`config.mk`:
```
export PLATFORM = asap7
export DESIGN_NAME = hazard_ctrl_unit_flat
export DESIGN_NICKNAME = d
export VERILOG_FILES = /design/src/rtl/hazard_ctrl_unit_if.sv /design/src/rtl/hazard_ctrl_unit.sv /design/src/flat_wrapper.sv
export SDC_FILE = /design/constraint.sdc
export NUM_CORES = 1
export LEC_CHECK = 0
export ABC_AREA = 1
export BUFFER_PORTS_ARGS = -buffer_cell BUFx4_ASAP7_75t_R
export CAP_MARGIN = 30
export CORE_MARGIN = 1
export CORE_UTILIZATION = 30
export CORNER = WC
export DETAILED_ROUTE_END_ITERATION = 7
export GPL_ROUTABILITY_DRIVEN = 0
export PLACE_DENSITY_LB_ADDON = 0.25
export SLEW_MARGIN = 20
export SYNTH_ARGS = -nofsm -noshare
export SYNTH_HDL_FRONTEND = slang
export SYNTH_SLANG_ARGS = --single-unit
export TNS_END_PERCENT = 100
```
`constraint.sdc`:
```
# times in ps, capacitances in fF
create_clock -name clk -period 420 [get_ports clk]
set_input_delay 84 -clock clk [delete_from_list [all_inputs] [get_ports clk]]
set_output_delay 84 -clock clk [all_outputs]
set_load 1 [all_outputs]
```
`src/rtl/hazard_ctrl_unit_if.sv`:
```
// Hazard-unit signal bundle: pipeline-side hazard inputs and stall/flush/forward controls.
// Optional HAZARD_PERF_EN adds the stall/flush performance counter outputs.
interface hazard_ctrl_unit_if #(
    parameter int unsigned AW    = 5,
    parameter int unsigned CNT_W = 32
);
    logic [AW-1:0] rs1D;
    logic [AW-1:0] rs2D;
    logic [AW-1:0] rs1E;
    logic [AW-1:0] rs2E;
    logic [AW-1:0] rdE;
    logic [AW-1:0] rdM;
    logic [AW-1:0] rdW;
    logic          regwriteM;
    logic          regwriteW;
    logic          loadE;
    logic          pcsrcE;
    logic          mdu_startE;
    logic          mdu_done;
    logic [1:0]    forwardAE;
    logic [1:0]    forwardBE;
    logic          stallF;
    logic          stallD;
    logic          stallE;
    logic          flushD;
    logic          flushE;
    logic          flushM;
`ifdef HAZARD_PERF_EN
    logic [CNT_W-1:0] stall_cnt;
    logic [CNT_W-1:0] flush_cnt;
`endif

    // Pipeline side: drives hazard information, receives controls.
    modport master (
        output rs1D, rs2D, rs1E, rs2E, rdE, rdM, rdW, regwriteM, regwriteW,
        output loadE, pcsrcE, mdu_startE, mdu_done,
`ifdef HAZARD_PERF_EN
        input  stall_cnt, flush_cnt,
`endif
        input  forwardAE, forwardBE, stallF, stallD, stallE, flushD, flushE, flushM
    );

    modport slave (
        input  rs1D, rs2D, rs1E, rs2E, rdE, rdM, rdW, regwriteM, regwriteW,
        input  loadE, pcsrcE, mdu_startE, mdu_done,
`ifdef HAZARD_PERF_EN
        output stall_cnt, flush_cnt,
`endif
        output forwardAE, forwardBE, stallF, stallD, stallE, flushD, flushE, flushM
    );
endinterface

```
`src/rtl/hazard_ctrl_unit.sv`:
```
// Pipeline hazard controller: E-stage forwarding, load-use bubbles, branch flush, MDU wait.
// Define HAZARD_PERF_EN to add stall/flush performance counters.
module hazard_ctrl_unit #(
    parameter int unsigned AW          = 5,
    parameter int unsigned LOAD_STALLS = 1,
    parameter int unsigned CNT_W       = 32
) (
    input  logic              clk,
    input  logic              rst,
    hazard_ctrl_unit_if.slave hz
);
    localparam logic [AW-1:0] RegZero = '0;
    localparam int unsigned   LdInit  = (LOAD_STALLS > 1) ? (LOAD_STALLS - 2) : 0;

    typedef enum logic [1:0] {StRun, StLdStall, StMduWait} state_e;

    state_e     state_q, state_d;
    logic [1:0] ld_cnt_q, ld_cnt_d;

    logic [1:0] fwd_a, fwd_b;
    logic       stall_f, stall_d, stall_e, flush_d, flush_e, flush_m;
    logic       lu_hit;

    // M-stage result is younger than W, so it wins when both match.
    always_comb begin
        fwd_a = 2'b00;
        if (hz.regwriteM && hz.rdM != RegZero && hz.rdM == hz.rs1E) begin
            fwd_a = 2'b10;
        end else if (hz.regwriteW && hz.rdW != RegZero && hz.rdW == hz.rs1E) begin
            fwd_a = 2'b01;
        end
    end

    always_comb begin
        fwd_b = 2'b00;
        if (hz.regwriteM && hz.rdM != RegZero && hz.rdM == hz.rs2E) begin
            fwd_b = 2'b10;
        end else if (hz.regwriteW && hz.rdW != RegZero && hz.rdW == hz.rs2E) begin
            fwd_b = 2'b01;
        end
    end

    assign lu_hit = hz.loadE && (hz.rdE != RegZero) &&
                    ((hz.rdE == hz.rs1D) || (hz.rdE == hz.rs2D));

    always_comb begin
        state_d  = state_q;
        ld_cnt_d = ld_cnt_q;
        stall_f  = 1'b0;
        stall_d  = 1'b0;
        stall_e  = 1'b0;
        flush_d  = 1'b0;
        flush_e  = 1'b0;
        flush_m  = 1'b0;
        unique case (state_q)
            StRun: begin
                if (hz.mdu_startE) begin
                    // A result ready in the issue cycle needs no freeze at all.
                    if (!hz.mdu_done) begin
                        stall_f = 1'b1;
                        stall_d = 1'b1;
                        stall_e = 1'b1;
                        flush_m = 1'b1;
                        state_d = StMduWait;
                    end
                end else if (hz.pcsrcE) begin
                    flush_d = 1'b1;
                    flush_e = 1'b1;
                end else if (lu_hit) begin
                    stall_f = 1'b1;
                    stall_d = 1'b1;
                    flush_e = 1'b1;
                    if (LOAD_STALLS > 1) begin
                        state_d  = StLdStall;
                        ld_cnt_d = 2'(LdInit);
                    end
                end
            end
            StLdStall: begin
                if (hz.pcsrcE) begin
                    // The stalled consumer is on the wrong path; drop the stall.
                    flush_d  = 1'b1;
                    flush_e  = 1'b1;
                    state_d  = StRun;
                    ld_cnt_d = 2'd0;
                end else begin
                    stall_f = 1'b1;
                    stall_d = 1'b1;
                    flush_e = 1'b1;
                    if (ld_cnt_q == 2'd0) begin
                        state_d = StRun;
                    end else begin
                        ld_cnt_d = ld_cnt_q - 2'd1;
                    end
                end
            end
            StMduWait: begin
                if (hz.mdu_done) begin
                    state_d = StRun;
                end else begin
                    stall_f = 1'b1;
                    stall_d = 1'b1;
                    stall_e = 1'b1;
                    flush_m = 1'b1;
                end
            end
            default: begin
                state_d  = StRun;
                ld_cnt_d = 2'd0;
            end
        endcase
    end

    always_ff @(posedge clk or negedge rst) begin
        if (!rst) begin
            state_q  <= StRun;
            ld_cnt_q <= 2'd0;
        end else begin
            state_q  <= state_d;
            ld_cnt_q <= ld_cnt_d;
        end
    end

    // Outputs are forced low combinationally for the whole time reset is held.
    assign hz.forwardAE = rst ? fwd_a : 2'b00;
    assign hz.forwardBE = rst ? fwd_b : 2'b00;
    assign hz.stallF    = rst & stall_f;
    assign hz.stallD    = rst & stall_d;
    assign hz.stallE    = rst & stall_e;
    assign hz.flushD    = rst & flush_d;
    assign hz.flushE    = rst & flush_e;
    assign hz.flushM    = rst & flush_m;

`ifdef HAZARD_PERF_EN
    logic [CNT_W-1:0] stall_cnt_q, stall_cnt_d;
    logic [CNT_W-1:0] flush_cnt_q, flush_cnt_d;

    always_comb begin
        stall_cnt_d = stall_cnt_q;
        flush_cnt_d = flush_cnt_q;
        if (stall_f) begin
            stall_cnt_d = stall_cnt_q + CNT_W'(1);
        end
        if (flush_d) begin
            flush_cnt_d = flush_cnt_q + CNT_W'(1);
        end
    end

    always_ff @(posedge clk or negedge rst) begin
        if (!rst) begin
            stall_cnt_q <= '0;
            flush_cnt_q <= '0;
        end else begin
            stall_cnt_q <= stall_cnt_d;
            flush_cnt_q <= flush_cnt_d;
        end
    end

    assign hz.stall_cnt = stall_cnt_q;
    assign hz.flush_cnt = flush_cnt_q;
`endif
endmodule

```
`src/flat_wrapper.sv`:
```
// flat-port wrapper written by rule: the top's interface ports become plain ports
module hazard_ctrl_unit_flat 
#(
    parameter int unsigned AW          = 5,
    parameter int unsigned LOAD_STALLS = 1,
    parameter int unsigned CNT_W       = 32
)
  (clk, rst, hz_rs1D, hz_rs2D, hz_rs1E, hz_rs2E, hz_rdE, hz_rdM, hz_rdW, hz_regwriteM, hz_regwriteW, hz_loadE, hz_pcsrcE, hz_mdu_startE, hz_mdu_done, hz_forwardAE, hz_forwardBE, hz_stallF, hz_stallD, hz_stallE, hz_flushD, hz_flushE, hz_flushM);
  hazard_ctrl_unit_if #(.AW(AW), .CNT_W(CNT_W)) hz_i ();
  input  logic clk;
  input  logic rst;
  input wire logic [$bits(hz_i.rs1D)-1:0] hz_rs1D;
  input wire logic [$bits(hz_i.rs2D)-1:0] hz_rs2D;
  input wire logic [$bits(hz_i.rs1E)-1:0] hz_rs1E;
  input wire logic [$bits(hz_i.rs2E)-1:0] hz_rs2E;
  input wire logic [$bits(hz_i.rdE)-1:0] hz_rdE;
  input wire logic [$bits(hz_i.rdM)-1:0] hz_rdM;
  input wire logic [$bits(hz_i.rdW)-1:0] hz_rdW;
  input wire logic [$bits(hz_i.regwriteM)-1:0] hz_regwriteM;
  input wire logic [$bits(hz_i.regwriteW)-1:0] hz_regwriteW;
  input wire logic [$bits(hz_i.loadE)-1:0] hz_loadE;
  input wire logic [$bits(hz_i.pcsrcE)-1:0] hz_pcsrcE;
  input wire logic [$bits(hz_i.mdu_startE)-1:0] hz_mdu_startE;
  input wire logic [$bits(hz_i.mdu_done)-1:0] hz_mdu_done;
  output wire logic [$bits(hz_i.forwardAE)-1:0] hz_forwardAE;
  output wire logic [$bits(hz_i.forwardBE)-1:0] hz_forwardBE;
  output wire logic [$bits(hz_i.stallF)-1:0] hz_stallF;
  output wire logic [$bits(hz_i.stallD)-1:0] hz_stallD;
  output wire logic [$bits(hz_i.stallE)-1:0] hz_stallE;
  output wire logic [$bits(hz_i.flushD)-1:0] hz_flushD;
  output wire logic [$bits(hz_i.flushE)-1:0] hz_flushE;
  output wire logic [$bits(hz_i.flushM)-1:0] hz_flushM;
  assign hz_i.rs1D = hz_rs1D;
  assign hz_i.rs2D = hz_rs2D;
  assign hz_i.rs1E = hz_rs1E;
  assign hz_i.rs2E = hz_rs2E;
  assign hz_i.rdE = hz_rdE;
  assign hz_i.rdM = hz_rdM;
  assign hz_i.rdW = hz_rdW;
  assign hz_i.regwriteM = hz_regwriteM;
  assign hz_i.regwriteW = hz_regwriteW;
  assign hz_i.loadE = hz_loadE;
  assign hz_i.pcsrcE = hz_pcsrcE;
  assign hz_i.mdu_startE = hz_mdu_startE;
  assign hz_i.mdu_done = hz_mdu_done;
  assign hz_forwardAE = hz_i.forwardAE;
  assign hz_forwardBE = hz_i.forwardBE;
  assign hz_stallF = hz_i.stallF;
  assign hz_stallD = hz_i.stallD;
  assign hz_stallE = hz_i.stallE;
  assign hz_flushD = hz_i.flushD;
  assign hz_flushE = hz_i.flushE;
  assign hz_flushM = hz_i.flushM;
  hazard_ctrl_unit #(.AW(AW), .LOAD_STALLS(LOAD_STALLS), .CNT_W(CNT_W)) u_core (.clk(clk), .rst(rst), .hz(hz_i));
endmodule
```
==> metrics.md, run 1 <==
| Metric | Value |
|---|---|
| Status | `finished, final reports clean` |
| Worst-path cell chain | `BUFx4 > OR3x1 > OA21x2 > NAND3x1 > NOR2x2 > BUFx4` |
| CP max stage delay | `45 ps` |
| Yosys warnings | `1` |
| DP HPWL | `232 um` |
| RSZ-0062 raised after global routing | `no` |
| Crit path buf inv count | `2` |
| Mapped Cells | `80` |
| Fin Setup TNS | `0 ps` |
| Crit path DAT | `307 ps` |
| Post-synth ARST share | `100%` |
| Critical Path RT | `336 ps` |
| Clock Pin Slew Worst Setup and Hold Paths | `0.4 ps` |
| Critical path depth | `6` |
| 1st-iter DRT viols | `0` |
| Leak | `215 nW` |
| Hold-fix buffers, CTS | `0` |
| Kind of critical path | `in2out` |
| DR WL/cell | `1.34 um` |
| Critical-path maximum fanout | `3` |
| Number of port buffers | `52` |
| Worst path top cell family by delay | `simple AND/OR/NAND/NOR gates` |
| R2R cell count | `3` |
| Share of cells above drive strength 1 | `66.9%` |
| Antenna diodes | `0` |
| Relative slew slack | `83.6%` |
| I/O pin total | `53` |
| Final cell count without fillers | `172` |
| Largest net degree at the start of global routing | `8` |
| Starting Density | `31.3%` |
| Largest Register | `u_core.state_q` |
| Vias | `846` |
| Crit path time final | `391 ps` |
| Syn nets | `123` |
| Synth unique cells | `23` |
| Commonest register cell after synthesis | `DFFASRHQNx1` |
| CP Launch Type | `input port` |
| Crit path capture type | `output pin` |
| Pwr per Cell Area | `1840 nW/um^2` |
| Die H | `7.87 um` |
| R2r setup slk | `232 ps` |
| DRT Pass-1 Iters | `1` |
| Clk_skew | `0 ps` |
| FF-to-FF Start | `u_core.state_q[1]` |
| Final instance area | `16.7 um^2` |
| Largest regs | `u_core.state_q: 1 flops` |
| Grt total ovfl | `0` |
| Max reg flops | `1` |
| Measured slew at the worst slew-check pin | `52.6 ps` |
| Via density | `4.92` |
| Syn_area_per_cell | `0.129 um^2` |
| DRC Markers | `0` |
| Seq/Total Area, Yosys | `3.67%` |
| Placed inst area | `16.7 um^2` |
| Core area | `33.1 um^2` |
| Crit-path slowest cell | `OR3x1` |
| VDD IR max | `0.827 mV` |
| Global-route wire length before repair | `379 um` |
| Fmax | `2560 MHz` |
| Max-cap violations | `0` |
| Post-DRT Antenna Nets | `0` |
| Final Hold Viols | `0` |
| Number of synthesized register bits | `1` |
| HP Class | `in2async` |
| Mapped cell area | `10.3 um^2` |
| Slew Viols, Final | `0` |
| Post-CTS Setup Repair Bufs | `0` |
| DIE AREA | `61.9 um^2` |
| Inst Count DP | `172` |
| Routed Wire Length | `231 um` |
| Worst-Skew Late Latency | `0.1 ps` |
| Area delta synth->final | `61.8%` |
| Tot GR Track Use | `4.70%` |
| Die width | `7.87 um` |
| Reg2Reg Capture Point | `u_core.state_q[1]` |
| Crit share post-route | `93.2%` |
| Post-layout util | `50.6%` |
| Nets@finish | `175` |
| Vias in the first global route | `968` |
| Row Count | `21` |
| Most used cell, CP | `BUFx4` |
| Fin Hold WS | `87.8 ps` |
| Quantity of gates resized following cts | `0` |
| Filler Cell Count | `200` |
| Setup violators final | `0` |
==> layout make-up <==
| type | instances | area (um^2) | share of cell area, % |
|---|---|---|---|
| Inverter | 5 | 0.219 | 1.31 |
| Multi-Input combinational cell | 71 | 9.55 | 57.1 |
| Sequential cell | 1 | 0.379 | 2.27 |
| Tap cell | 42 | 1.22 | 7.32 |
| Tie cell | 1 | 0.0437 | 0.262 |
| Timing Repair Buffer | 52 | 5.31 | 31.7 |
==> routing by layer <==
metal  track usage, %  wire (um)  vias up
M4               1.11         17       32
M1                  -          -      340
M6                  0          0        0
M5               2.59         28        0
M2               9.62         77      411
M3               9.68        108       63
M7                  0          0        -
==> synth_stat cells, drive strengths merged (3+ instances only) <==
cell,instances,share of area (%)
XNOR2,23,37
NOR2,8,9.0
AND3,5,6.8
INV,5,2.1
NAND2,5,4.2
OR2,5,4.2
XOR2,5,7.8
AND4,4,4.2
NAND3,3,4.7
OA21,3,3.0
OAI21,3,3.4
OR3,3,2.5
==> report_power, final <==
group | internal [mW] | switching, mW
registers | 0.00184 | 0.0000441
logic | 0.0181 | 0.0106
clock network | 0 | 0
==> how the worst max path moves through the flow <==
stage / start / to / slack [ps]
3_3_place_gp: hz_rdW[4] / hz_forwardBE[0] / 29
4_1_cts: hz_rdM[3] / hz_forwardAE[0] / 28
2_1_floorplan: hz_rs2D[2] / hz_stallF / 84
5_1_grt: hz_rdW[4] / hz_forwardBE[0] / 23
6_report: hz_rdW[4] / hz_forwardBE[0] / 29
3_5_place_dp: hz_rdM[3] / hz_forwardAE[0] / 28
==> cell usage in the layout (no fill, tap or decap) <==
cell type / instances
INVx1: 5
OA21x2: 3
AND3x2: 2
OR3x1: 3
AND3x4: 2
OR2x2: 5
XNOR2x2: 11
AND4x1: 2
XNOR2x1: 12
AND4x2: 2
NOR3x1: 1
DFFASRHQNx1: 1
XOR2x2: 5
BUFx4: 52
TIEHIx1: 1
OAI21x1: 3
AND2x4: 1
NAND3x1: 3
AND3x1: 1
NAND2x1: 5
NOR2x1: 4
NOR2x2: 4
AOI21x1: 2
==> cell families after synthesis <==
| group | count (synthesis) | synth area share, % |
|---|---|---|
| other | 1 | 0.423 |
| DFF | 1 | 3.67 |
| and+or+nand+nor | 35 | 38.6 |
| xor gates and xnor gates | 28 | 45.1 |
| buffers and inverters | 7 | 3.53 |
| AOI/OAI and AO/OA | 8 | 8.60 |
==> through the flow <==
step,total power [mW],setup slack (ps)
floorplan,0.0177,83.6
finish,0.0308,28.6
global route,0.0321,23.1
detailed placement,0.0310,28.4
global placement,0.0307,28.9
CTS,0.0311,28.4
(Power assumes the default switching activity.)
==> inputs of run 2 (changes only) <==
clock period = 370 ps   (was 420 ps; I/O delays follow)
==> run 2 against run 1 <==
- largest power group unchanged
- wire length unchanged
- sequential share of layout area decreased by 0.065 points
- first-iteration DRC count increased by 11
- clock skew unchanged
- design area increased by 3.0%
- via count decreased by 0.12%
- critical endpoint is now hz_flushE
- utilization increased by 1.5 points
- power increased by 15%
- register-to-register slack got worse by 50 ps
- highest routed layer unchanged
- final cell count increased by 0.58%
- sequential cell count unchanged
- setup slack got worse by 19 ps
==> metrics.md, run 2 (synthesized netlist as in run 1, its figures left out) <==
| Metric | Value |
|---|---|
| Kind of critical path | `in2out` |
| RSZ-0062 raised after global routing | `no` |
| Nets@finish | `176` |
| Number of port buffers | `52` |
| Post-DRT Antenna Nets | `0` |
| DRC Markers | `0` |
| Area delta synth->final | `66.6%` |
| Place WS | `-2.39 ps` |
| Reg2Reg Capture Point | `u_core.state_q[1]` |
| Vias in the first global route | `975` |
| Largest Register | `u_core.state_q` |
| Leak | `227 nW` |
| Placed inst area | `16.8 um^2` |
| Core area | `33.1 um^2` |
| Final instance area | `17.2 um^2` |
| Final Hold Viols | `0` |
| 1st-iter DRT viols | `11` |
| Vias | `845` |
| Filler Cell Count | `190` |
| CP Launch Type | `input port` |
| Post-layout util | `52.1%` |
| Tot GR Track Use | `4.68%` |
| Final cell count without fillers | `173` |
| R2R cell count | `3` |
| Area occupied by multi-input gates | `9.75 um^2` |
| DIE AREA | `61.9 um^2` |
| Crit path time final | `360 ps` |
| Row Count | `21` |
| R2r setup slk | `183 ps` |
| Share of cells above drive strength 1 | `67.2%` |
| Setup violators final | `0` |
| Largest regs | `u_core.state_q: 1 flops` |
| Post-CTS Setup Repair Bufs | `0` |
| Antenna diodes | `0` |
| Critical Path RT | `296 ps` |
| Total power draw | `0.0355 mW` |
| HP Class | `in2async` |
| Routed Wire Length | `231 um` |
| Most frequent cells in the layout | `BUFx4, XNOR2x1, XNOR2x2` |
| DR WL/cell | `1.34 um` |
| Inst Count DP | `173` |
| Largest net degree at the start of global routing | `8` |
| Global-route wire length before repair | `381 um` |
| FF-to-FF Start | `u_core.state_q[1]` |
| Status | `finished, final reports clean` |
| Fin Hold WS | `77.9 ps` |
| Sequential cell area | `0.379 um^2` |
| Min setup slack post-route | `9.52 ps` |
| Critical-path maximum fanout | `3` |
| DRT Pass-1 Iters | `4` |
| Fmax | `2770 MHz` |
| Via density | `4.88` |
| Clock Pin Slew Worst Setup and Hold Paths | `0.3 ps` |
| VDD IR max | `0.960 mV` |
| Pwr per Cell Area | `2060 nW/um^2` |
| I/O pin total | `53` |
| Relative slew slack | `83.9%` |
| Measured slew at the worst slew-check pin | `51.6 ps` |
| Commonest non-fill, non-tap cell in the layout | `BUFx4` |
| Die width | `7.87 um` |
| Crit share post-route | `97.4%` |
| Fin Setup TNS | `0 ps` |
| Worst-Skew Late Latency | `0.08 ps` |
| Max reg flops | `1` |
| Grt total ovfl | `0` |
| Starting Density | `31.3%` |
| DP HPWL | `227 um` |
| Die H | `7.87 um` |
| Max-cap violations | `0` |
| Worst setup path startpoint | `hz_rdE[2]` |
| Slew Viols, Final | `0` |
| Clk_skew | `0 ps` |
| Crit path DAT | `286 ps` |
| Crit path capture type | `output pin` |
-- run 2: worst max-delay path, cell delays in order --
cell and delay [ps]:
BUFx4 31, XNOR2x2 54, NAND2x1 18, NOR2x1 19
OAI21x1 30, AOI21x1 18, BUFx4 42
-- run 2: worst max-delay path by stage --
stage	to	slack, ps	depth (start not counted)
finish	hz_flushE	10	7
global route	hz_stallD	0.6	7
CTS	hz_forwardBE[0]	-0.5	6
detailed placement	hz_forwardAE[0]	-2	6
global placement	hz_forwardBE[0]	-2	6
floorplan	hz_stallF	48	6
-- run 2: what timing repair did --
action	in CTS	in global routing
gates cloned	0	0
hold buffers	0	0
pin swaps	1	13
setup endpoints to repair	4	5
resized for setup	1	14
-- run 2: routing by layer --
metal / routed length, um / up-vias / GRT usage (%) / share of wire (%)
M5: 32 / 0 / 2.52 / 14
M2: 78 / 421 / 9.72 / 34
M7: 0 / - / 0 / 0
M1: - / 339 / - / -
M6: 0 / 0 / 0 / 0
M4: 19 / 32 / 1.18 / 8.2
M3: 101 / 53 / 9.52 / 44
-- run 2: area by class of cell --
cell class,instances,share of cell area (%)
inverter,5,1.27
multi-input combinational,71,56.6
sequential,1,2.20
tap,42,7.11
tie,1,0.254
timing repair buffer,53,32.5
-- run 2: where the power goes --
part,switching (mW),internal [mW]
combinational,0.0123,0.0208
sequential,0.0000515,0.00209
clock,0,0
total,0.0123,0.0229
==> inputs of run 3 (changes only) <==
REMOVE_ABC_BUFFERS = 1   (was unset)
==> run 3 against run 2 <==
- sequential cell count did not move
- utilization fell by 0.49 points
- critical endpoint unchanged
- hold slack barely moved
- critical path type unchanged
- fmax barely moved
==> metrics.md, run 3 (synthesized netlist as in run 1, its figures left out) <==
| Metric | Value |
|---|---|
| Tot GR Track Use | `4.56%` |
| Commonest non-fill, non-tap cell in the layout | `BUFx4` |
| Crit path buf inv count | `2` |
| Share of cells above drive strength 1 | `67.2%` |
| Critical Path RT | `296 ps` |
| Max-cap violations | `0` |
| DR WL/cell | `1.33 um` |
| Starting Density | `31.3%` |
| Sequential cell area | `0.379 um^2` |
| Critical path depth | `7` |
| Most used cell, CP | `BUFx4` |
| FF-to-FF Start | `u_core.state_q[1]` |
| Worst path top cell family by delay | `buffers and inverters` |
| Number of port buffers | `52` |
| Clk_skew | `0 ps` |
| Post-DRT Antenna Nets | `0` |
| HP Class | `in2async` |
| Via density | `4.89` |
| Antenna diodes | `0` |
| Worst-path cell chain | `BUFx4 > XNOR2x1 > NAND3x1 > NOR2x1 > OAI21x1 > AOI21x1 > BUFx4` |
| Fmax | `2780 MHz` |
| Filler Cell Count | `190` |
| Slew Viols, Final | `0` |
| Pwr per Cell Area | `2080 nW/um^2` |
| Kind of critical path | `in2out` |
| Setup violators final | `0` |
| 1st-iter DRT viols | `3` |
| Max reg flops | `1` |
| CP Launch Type | `input port` |
| Nets@finish | `176` |
| Final Hold Viols | `0` |
| Place WS | `-0.866 ps` |
| Routed Wire Length | `230 um` |
| Hold-fix buffers, CTS | `0` |
| Reg2Reg Capture Point | `u_core.state_q[1]` |
| Relative slew slack | `83.8%` |
| Crit share post-route | `97.3%` |
| R2r setup slk | `182 ps` |
| M4 routed WL | `22 um` |
| Crit path time final | `360 ps` |
| Critical-path maximum fanout | `2` |
| RSZ-0062 raised after global routing | `no` |
| Core area | `33.1 um^2` |
| Grt total ovfl | `0` |
| Global-route wire length before repair | `367 um` |
| Vias | `846` |
| VDD IR max | `0.946 mV` |
| Crit path DAT | `286 ps` |
| Crit-path slowest cell | `BUFx4` |
| Measured slew at the worst slew-check pin | `51.9 ps` |
| Most frequent cells in the layout | `BUFx4, XNOR2x1, XNOR2x2` |
| R2R cell count | `3` |
| I/O pin total | `53` |
| DRC Markers | `0` |
| DP HPWL | `234 um` |
| Vias in the first global route | `965` |
| M3 Routed Length | `104 um` |
| Die H | `7.87 um` |
| Largest regs | `u_core.state_q: 1 flops` |
| Row Count | `21` |
| Die width | `7.87 um` |
| Status | `finished, final reports clean` |
| DIE AREA | `61.9 um^2` |
| Largest Register | `u_core.state_q` |
| Clock Pin Slew Worst Setup and Hold Paths | `0.3 ps` |
| Largest net degree at the start of global routing | `8` |
| Total power draw | `0.0354 mW` |
| WL M2 | `72 um` |
| Area occupied by multi-input gates | `9.65 um^2` |
| DRT Pass-1 Iters | `2` |
| Leak | `222 nW` |
| Worst-Skew Late Latency | `0.09 ps` |
| Area delta synth->final | `65.0%` |
| Post-CTS Setup Repair Bufs | `0` |
| CP max stage delay | `42 ps` |
| Min setup slack post-route | `9.84 ps` |
| Crit path capture type | `output pin` |
==> run 3: area by class of cell <==
cell class,count,share of cell area [%]
Sequential cell,1,2.22
Multi-Input combinational cell,71,56.6
Inverter,5,1.28
Tap cell,42,7.18
Timing Repair Buffer,53,32.5
Tie cell,1,0.256
==> run 3: worst register-to-register path, stage by stage, from the launching register on <==
cell,delay [ps]
DFFASRHQNx1,79
INVx1,29
NOR2x2,26
NOR2x2,19
==> run 3: timing repair <==
item | 4_1_cts | 5_1_grt
pin swaps | 0 | 15
endpoints found under the hold margin | 0 | 0
setup endpoints to repair | 2 | 5
resized for setup | 1 | 10
==> run 3: metrics by stage <==
stage / util [%] / cells / setup TNS [ps] / hold slack, ps / cell area (um^2)
3_3_place_gp: 50.8 / 173 / -0.797 / 77.9 / 16.8
2_1_floorplan: - / 78 / 0 / 45.8 / 10.2
3_5_place_dp: 50.8 / 173 / -1.61 / 78.1 / 16.8
4_1_cts: 51.1 / 173 / -0.721 / 78.2 / 16.9
5_1_grt: 51.6 / 173 / 0 / 78.5 / 17.1
6_report: 51.6 / 173 / 0 / 77.9 / 17.1
==> run 3: report_power, final <==
group / total (mW) / internal (mW) / switching (mW)
clock: 0 / 0 / 0
sequential: 0.00214 / 0.00209 / 0.0000511
combinational: 0.0333 / 0.0208 / 0.0123
total: 0.0354 / 0.0229 / 0.0123
==> run 3: worst max path at each step <==
stage                       from         endpoint  slack, ps
6_report              hz_rs2D[1]        hz_flushE         10
5_1_grt                hz_rdE[0]        hz_flushE        0.4
4_1_cts                hz_rdM[3]  hz_forwardBE[0]       -0.7
3_5_place_dp           hz_rdM[3]  hz_forwardAE[0]       -0.9
3_3_place_gp           hz_rdM[3]  hz_forwardAE[0]       -0.5
2_1_floorplan  u_core.state_q[1]        hz_stallD         79
==> run 3: metal layers <==
metal	global-route usage [%]	up-vias	share of wire, %
M5	2.16	0	13
M3	9.79	55	45
M1	-	344	-
M7	0	-	0
M2	8.84	414	31
M6	0	0	0
M4	1.46	33	9.6
